===== src/rtl/board_io_gpio_bridge.sv =====
// ---------------------------------------------------------------------------
// board_io_gpio_bridge
//
// Purpose:
//   Glue between the Zynq PS 64-bit EMIO GPIO bus and the board's buttons,
//   switches and LEDs. Every raw button/switch pin is brought into the clk
//   domain with a two-flop synchroniser and then debounced. Rising edges of
//   debounced buttons latch sticky "pressed" flags that software clears by
//   pulsing a strobe bit. Each LED runs in one of four software-selected
//   modes: off, level, blink or PWM.
//
// Ports:
//   clk       in   1             system clock (FCLK_CLK0)
//   reset     in   1             synchronous, active-high reset
//   buttons   in   NUM_BUTTONS   raw asynchronous button pins
//   switches  in   NUM_SWITCHES  raw asynchronous switch pins
//   leds      out  NUM_LEDS      LED pins, registered
//   gpio_o    in   64            PS GPIO output bus (control from software)
//   gpio_i    out  64            PS GPIO input bus (status to software), registered
//
// Control word (gpio_o):
//   [7:0]              LED level bits, bit i drives LED i in level mode
//   [16+2i+1:16+2i]    mode of LED i (00 off, 01 level, 10 blink, 11 pwm)
//   [47:40]            PWM duty, low PWM_BITS bits used
//   [48]               sticky-flag clear strobe, acts on its rising edge
//
// Status word (gpio_i):
//   [NB-1:0]           debounced buttons
//   [NB+NS-1:NB]       debounced switches
//   [2NB+NS-1:NB+NS]   sticky press flags
//   everything else    0
// ---------------------------------------------------------------------------
module board_io_gpio_bridge #(
    parameter int NUM_BUTTONS     = 4,
    parameter int NUM_SWITCHES    = 2,
    parameter int NUM_LEDS        = 4,
    parameter int DEBOUNCE_CYCLES = 65536,
    parameter int BLINK_CYCLES    = 25000000,
    parameter int PWM_BITS        = 8
) (
    input  logic                    clk,
    input  logic                    reset,
    input  logic [NUM_BUTTONS-1:0]  buttons,
    input  logic [NUM_SWITCHES-1:0] switches,
    output logic [NUM_LEDS-1:0]     leds,
    input  logic [63:0]             gpio_o,
    output logic [63:0]             gpio_i
);

    localparam int NUM_INPUTS = NUM_BUTTONS + NUM_SWITCHES;
    localparam int DB_W       = $clog2(DEBOUNCE_CYCLES);
    localparam int BLINK_W    = (BLINK_CYCLES > 1) ? $clog2(BLINK_CYCLES) : 1;

    localparam logic [DB_W-1:0]    DB_LAST    = DB_W'(DEBOUNCE_CYCLES - 1);
    localparam logic [BLINK_W-1:0] BLINK_LAST = BLINK_W'(BLINK_CYCLES - 1);

    localparam int CLR_BIT   = 48;
    localparam int DUTY_LSB  = 40;
    localparam int MODE_LSB  = 16;

    typedef enum logic [1:0] {
        LED_OFF   = 2'b00,
        LED_LEVEL = 2'b01,
        LED_BLINK = 2'b10,
        LED_PWM   = 2'b11
    } ledMode_t;

    // Input path: buttons occupy the low bits so the status word can take
    // the debounced vector as-is.
    logic [NUM_INPUTS-1:0]  w_rawIn;
    logic [NUM_INPUTS-1:0]  r_sync1;
    logic [NUM_INPUTS-1:0]  r_sync2;
    logic [NUM_INPUTS-1:0]  r_stable;
    logic [NUM_INPUTS-1:0]  w_commit;
    logic [DB_W-1:0]        r_dbCnt [NUM_INPUTS];

    // Sticky flags and the clear-strobe edge detector.
    logic [NUM_BUTTONS-1:0] w_pressRise;
    logic [NUM_BUTTONS-1:0] r_flags;
    logic                   r_clrDly;
    logic                   w_clrPulse;

    // Shared LED timebases.
    logic [BLINK_W-1:0]     r_blinkCnt;
    logic                   r_blinkPhase;
    logic [PWM_BITS-1:0]    r_pwmCnt;
    logic [PWM_BITS-1:0]    w_duty;

    // Next values of the registered outputs.
    logic [NUM_LEDS-1:0]    w_ledNext;
    logic [63:0]            w_status;

    // Most control bits are reserved; folding the whole bus into one bit
    // keeps the reserved bits visibly accounted for.
    logic                   w_unusedGpio;

    assign w_rawIn      = {switches, buttons};
    assign w_unusedGpio = ^gpio_o;

    // Two-flop synchroniser for every raw pin. The pins are fully
    // asynchronous to clk, so nothing downstream may look at w_rawIn.
    always_ff @(posedge clk) begin
        if (reset) begin
            r_sync1 <= '0;
            r_sync2 <= '0;
        end else begin
            r_sync1 <= w_rawIn;
            r_sync2 <= r_sync1;
        end
    end

    // An input commits to its new value on the cycle its counter has seen
    // DEBOUNCE_CYCLES consecutive disagreeing samples. Exposed as a vector
    // because the flag logic needs to know about button commits in the same
    // cycle the stable value changes.
    always_comb begin
        w_commit = '0;
        for (int i = 0; i < NUM_INPUTS; i++) begin
            w_commit[i] = (r_sync2[i] != r_stable[i]) && (r_dbCnt[i] == DB_LAST);
        end
    end

    // Per-input debouncer. Any sample that agrees with the stable value
    // restarts the count, so a glitch shorter than DEBOUNCE_CYCLES can
    // never change the stable value.
    always_ff @(posedge clk) begin
        if (reset) begin
            r_stable <= '0;
            for (int i = 0; i < NUM_INPUTS; i++) begin
                r_dbCnt[i] <= '0;
            end
        end else begin
            for (int i = 0; i < NUM_INPUTS; i++) begin
                if (r_sync2[i] == r_stable[i]) begin
                    r_dbCnt[i] <= '0;
                end else if (w_commit[i]) begin
                    r_stable[i] <= r_sync2[i];
                    r_dbCnt[i]  <= '0;
                end else begin
                    r_dbCnt[i] <= r_dbCnt[i] + DB_W'(1);
                end
            end
        end
    end

    // A press is a debounced 0->1 commit of a button. Detecting it at commit
    // time, rather than from the registered stable value, lets the flag land
    // in gpio_i in the same cycle as the debounced button bit.
    assign w_pressRise = w_commit[NUM_BUTTONS-1:0] & r_sync2[NUM_BUTTONS-1:0];

    // Software clears flags on the rising edge of the strobe only, so
    // leaving the strobe high does not keep wiping new presses.
    assign w_clrPulse = gpio_o[CLR_BIT] & ~r_clrDly;

    // Sticky press flags. The set term is OR-ed in after the clear so that
    // a press arriving together with a clear is never lost.
    always_ff @(posedge clk) begin
        if (reset) begin
            r_clrDly <= 1'b0;
            r_flags  <= '0;
        end else begin
            r_clrDly <= gpio_o[CLR_BIT];
            r_flags  <= w_pressRise | (r_flags & ~{NUM_BUTTONS{w_clrPulse}});
        end
    end

    // Shared blink timebase: the phase flips each time the counter wraps,
    // giving a square wave with a half-period of BLINK_CYCLES.
    always_ff @(posedge clk) begin
        if (reset) begin
            r_blinkCnt   <= '0;
            r_blinkPhase <= 1'b0;
        end else if (r_blinkCnt == BLINK_LAST) begin
            r_blinkCnt   <= '0;
            r_blinkPhase <= ~r_blinkPhase;
        end else begin
            r_blinkCnt <= r_blinkCnt + BLINK_W'(1);
        end
    end

    // Shared PWM ramp, free-running through its natural binary wrap.
    always_ff @(posedge clk) begin
        if (reset) begin
            r_pwmCnt <= '0;
        end else begin
            r_pwmCnt <= r_pwmCnt + PWM_BITS'(1);
        end
    end

    assign w_duty = gpio_o[DUTY_LSB +: PWM_BITS];

    // LED mode decode. Mode and duty are used straight from the control
    // bus; a change simply applies from the next clock, with no attempt to
    // wait for the end of a PWM period. A strict less-than compare makes
    // duty 0 fully dark and duty max dark for exactly one ramp step.
    always_comb begin
        w_ledNext = '0;
        for (int i = 0; i < NUM_LEDS; i++) begin
            case (ledMode_t'(gpio_o[MODE_LSB + 2*i +: 2]))
                LED_OFF:   w_ledNext[i] = 1'b0;
                LED_LEVEL: w_ledNext[i] = gpio_o[i];
                LED_BLINK: w_ledNext[i] = r_blinkPhase;
                LED_PWM:   w_ledNext[i] = (r_pwmCnt < w_duty);
                default:   w_ledNext[i] = 1'b0;
            endcase
        end
    end

    // Assemble the status word; unused bits read back as zero.
    always_comb begin
        w_status                             = '0;
        w_status[NUM_INPUTS-1:0]             = r_stable;
        w_status[NUM_INPUTS +: NUM_BUTTONS]  = r_flags;
    end

    // Output registers, so both the pins and the PS see glitch-free values.
    always_ff @(posedge clk) begin
        if (reset) begin
            leds   <= '0;
            gpio_i <= '0;
        end else begin
            leds   <= w_ledNext;
            gpio_i <= w_status;
        end
    end

endmodule

===== config.mk =====
export PLATFORM = ihp-sg13g2
export DESIGN_NAME = board_io_gpio_bridge
export DESIGN_NICKNAME = d
export VERILOG_FILES = /design/src/rtl/board_io_gpio_bridge.sv
export SDC_FILE = /design/constraint.sdc
export NUM_CORES = 1
export LEC_CHECK = 0
export BUFFER_PORTS_ARGS = -buffer_cell sg13g2_buf_1
export CAP_MARGIN = 20
export CORE_MARGIN = 24
export CORE_UTILIZATION = 35
export CTS_CLUSTER_SIZE = 4
export DETAILED_ROUTE_END_ITERATION = 6
export HOLD_SLACK_MARGIN = 0.1
export PLACE_DENSITY_LB_ADDON = 0.12
export SLEW_MARGIN = 10
export SYNTH_ARGS = -nofsm -noshare
export SYNTH_HDL_FRONTEND = slang
export SYNTH_SLANG_ARGS = --single-unit

===== constraint.sdc =====
create_clock -name clk -period 1.15 [get_ports clk]
set_input_delay 0.23 -clock clk [delete_from_list [all_inputs] [get_ports clk]]
set_output_delay 0.23 -clock clk [all_outputs]
set_load 0.03 [all_outputs]

==> impl_metrics.tcl <==
set metrics [dict create \
    outcome "finished with violations" \
    violations "max-fanout violations" \
    fp.dieW_um 252 \
    r2r_end "r_blinkCnt[20]$_SDFF_PP0_" \
    cts-buffers-inserted 49 \
    vias 5549 \
    wl_per_cell_um 18.2 \
    cp.arrival_ps 1400 \
    wl_metal4_um 147 \
    final_cells 1188 \
    layout_commonest_cell "tiehi" \
    io_pins 140 \
    yosys.area_share.simple_pct 23.9 \
    switching_power_uw 2210 \
    rrSetupSlack_ps 2 \
    r2r_start "r_blinkCnt[3]$_SDFF_PP0_" \
    wl_metal3_um 8760 \
    synth.ff_latch_count 167 \
    dieArea_mm2 0.0637 \
    hold_viol_final 0 \
    layout_setup_ws_ps 1.52 \
    vdd_drop_max_uv 15000 \
    start_util_pct 35.8 \
    path_class "reg2reg" \
    n_antenna_cell 0 \
    crit_chain "nand4_1 > buf_4 > nor4_2 > buf_2 > buf_2 > nand4_1 > xor2_1 > nor2_2" \
    syn_to_final_growth_pct 28.4 \
    drt_iter0_drc 220 \
    drt_first_pass_iters 4 \
    antenna_found_initial 0 \
    final_cell_mix "tiehi, dfrbpq_1, buf_1" \
    metal2_length_um 12700 \
    cap_violations 0 \
    globalRouteTotalUtil_pct 4.55 \
    syn_inst 820 \
    io_buffers 42 \
    grt_pass1_vias 5922 \
    clkTransAtPathRegs_ps 30 \
    die_h_um 252 \
    cellInternalPower_uw 12200 \
    ys_types 33 \
    cts_max_level 5 \
    fin_hold_ws_ps 185 \
    fin_crit_sh_pct 99.9 \
    p_leak_uw 1.46 \
    p_per_area_mw_per_mm2 768 \
    synth-xor-area-share_pct 12.3 \
    synth_flop_cell "dfrbpq_1" \
    p_clk_share_pct 41.8 \
    netSwitchingFraction_pct 15.3 \
    r2r_cells 8 \
    post-route-min-period_ps 1150 \
    synth_compound_area_share_pct 1.76 \
    cts_root_buf "buf_8" \
    worstSetupEndpointType "flop" \
    placed_cell_area_mm2 0.0167 \
    path_depth 8 \
    worstSkewPairLatency_ps 370 \
    cts_sinks 167 \
    num_rows 53 \
    finalClockSkew_ps 5.61 \
    post-place-cells 1102 \
    syn_area_mm2 0.0146 \
    crit_end "r_blinkCnt[20]$_SDFF_PP0_" \
    post-place-ws_ps -108 \
    routed_via_density 4.67 \
    drt_drc_violations_left 0 \
    cts_tree "built" \
    grt_pass1_wl_um 35000 \
    totalPowerFinal_uw 14400 \
    synth_warnings 1 \
    tap_cells 0 \
    holdCritPathClass "in2reg" \
    power_frac_seq_pct 55.1 \
    worst_slew_pin_slew_ps 331 \
    yosysSeqAreaShare_pct 56.0 \
    slowest_delay_ps 180 \
    path_delay_family "simple AND/OR/NAND/NOR gates" \
    grt_overflow_total 0 \
    antenna_left 0 \
    crit_slowest_cell "dfrbpq_2" \
    slew_headroom_pct 86.8 \
    synth_area_per_cell_um2 17.8 \
    gp_congestion 0.484 \
    max_freq_mhz 871 \
    cts.path.max_buffers 3 \
    startpoint "r_blinkCnt[3]$_SDFF_PP0_" \
    required_ps 1400 \
    coreArea_mm2 0.0409 \
    routed_wl_um 21600 \
    cp_max_fo 5 \
    cp.buffers_inverters 3 \
    final_nets 1255 \
    grt_max_degree 17 \
    setup_viol 0 \
    hpwl_um 16000 \
    maxSlewViolCount 0 \
    synth_comb_area_leader "simple AND/OR/NAND/NOR gates" \
    fill_cells 2470 \
    synthMuxAreaShare_pct 0.373 \
    layout-drive-gt1-share_pct 9.34 \
    drv_fanout 1 \
    design_area_mm2 0.0188 \
    start_kind "flop" \
    p_comb_share_pct 3.1 \
    rsz0062_at_grt "true" \
]
-- area by class of cell --
class | count | area, µm² | area share (%)
timing repair buffer | 183 | 1640 | 8.72
sequential | 167 | 8180 | 43.6
clock buffer | 49 | 1500 | 8.02
tie | 221 | 1600 | 8.55
clock inverter | 7 | 38.1 | 0.203
inverter | 15 | 81.6 | 0.435
multi-input combinational | 546 | 5710 | 30.5
-- worst min path at each step --
| stage | to | cells after the start | from |
|---|---|---|---|
| floorplan | r_sync2[0]$_SDFF_PP0_ | 1 | r_sync1[0]$_SDFF_PP0_ |
| global placement | r_sync2[4]$_SDFF_PP0_ | 1 | r_sync1[4]$_SDFF_PP0_ |
| detailed placement | r_sync2[1]$_SDFF_PP0_ | 1 | r_sync1[1]$_SDFF_PP0_ |
| CTS | leds[3]$_SDFF_PP0_ | 4 | gpio_o[23] |
| global route | leds[3]$_SDFF_PP0_ | 4 | gpio_o[23] |
| finish | leds[3]$_SDFF_PP0_ | 4 | gpio_o[23] |
-- metrics by stage --
step	TNS [ps]	utilization, %
after floorplan	-121	-
after global placement	-557	40.9
after detailed placement	-819	40.9
after CTS	-685	45.2
after global routing	-2050	45.9
final	0	45.9
-- flip-flops by register name, summed over array words and instances (netlist names) --
name	flops
r_dbCnt	96
r_blinkCnt	25
gpio_i	10
r_pwmCnt	8
r_stable	6
r_sync1	6
r_sync2	6
leds	4
r_flags	4
r_blinkPhase	1
r_clrDly	1
-- power groups by stage --
stage	clock, µW	sequential [µW]	combinational, µW
4_1_cts	6190	7950	413
2_1_floorplan	0	8030	315
3_3_place_gp	0	8010	385
5_1_grt	6470	7950	495
6_report	6020	7950	442
3_5_place_dp	0	8010	384
-- metal layers --
metal | vias up | GRT usage, % | part of all wire (%)
Metal1 | 3277 | - | -
Metal2 | 2249 | 11.5 | 59
Metal3 | 23 | 7.13 | 41
Metal4 | 0 | 0.0335 | 0.68
Metal5 | - | 0 | 0
-- synthesized netlist by cell type, drive strengths merged, types with 7 or more instances --
cell    number  area (µm²)
nor2b       40         363
nand4       34         370
o21ai       13         118
nand3b       7        88.9
nor2       154        1130
nor3         9        81.6
dfrbpq     167        8180
and3        10         127
xnor2       55         798
and4        22         321
nand2b       8        72.6
and2        12         109
nand2       46         334
buf         90         731
nand3       39         354
inv         15        81.6
a21oi        9        81.6
xor2        69        1000
-- worst min-delay path, stage by stage --
cell and delay [ps]:
buf_1 70, and2_1 100, nand3_1 40, o21ai_1 70
-- cells by family (layout without fill, tap and decap cells) --
logic type | Yosys count | after routing
AOI/OAI and AO/OA | 27 | 27
and+or+nand+nor | 392 | 392
DFF | 167 | 167
xor gates and xnor gates | 124 | 124
buffers and inverters | 105 | 254
muxes | 3 | 3
other | 2 | 221
-- repair_timing --
action,4_1_cts,5_1_grt
hold endpoints to repair,10,0
hold buffers,13,0
gates resized for setup,3,34
endpoints found under the setup margin,16,70
gates cloned,0,0
setup buffers,2,15
pin swaps,9,33
Note: power is estimated with default switching activity, not from simulation.
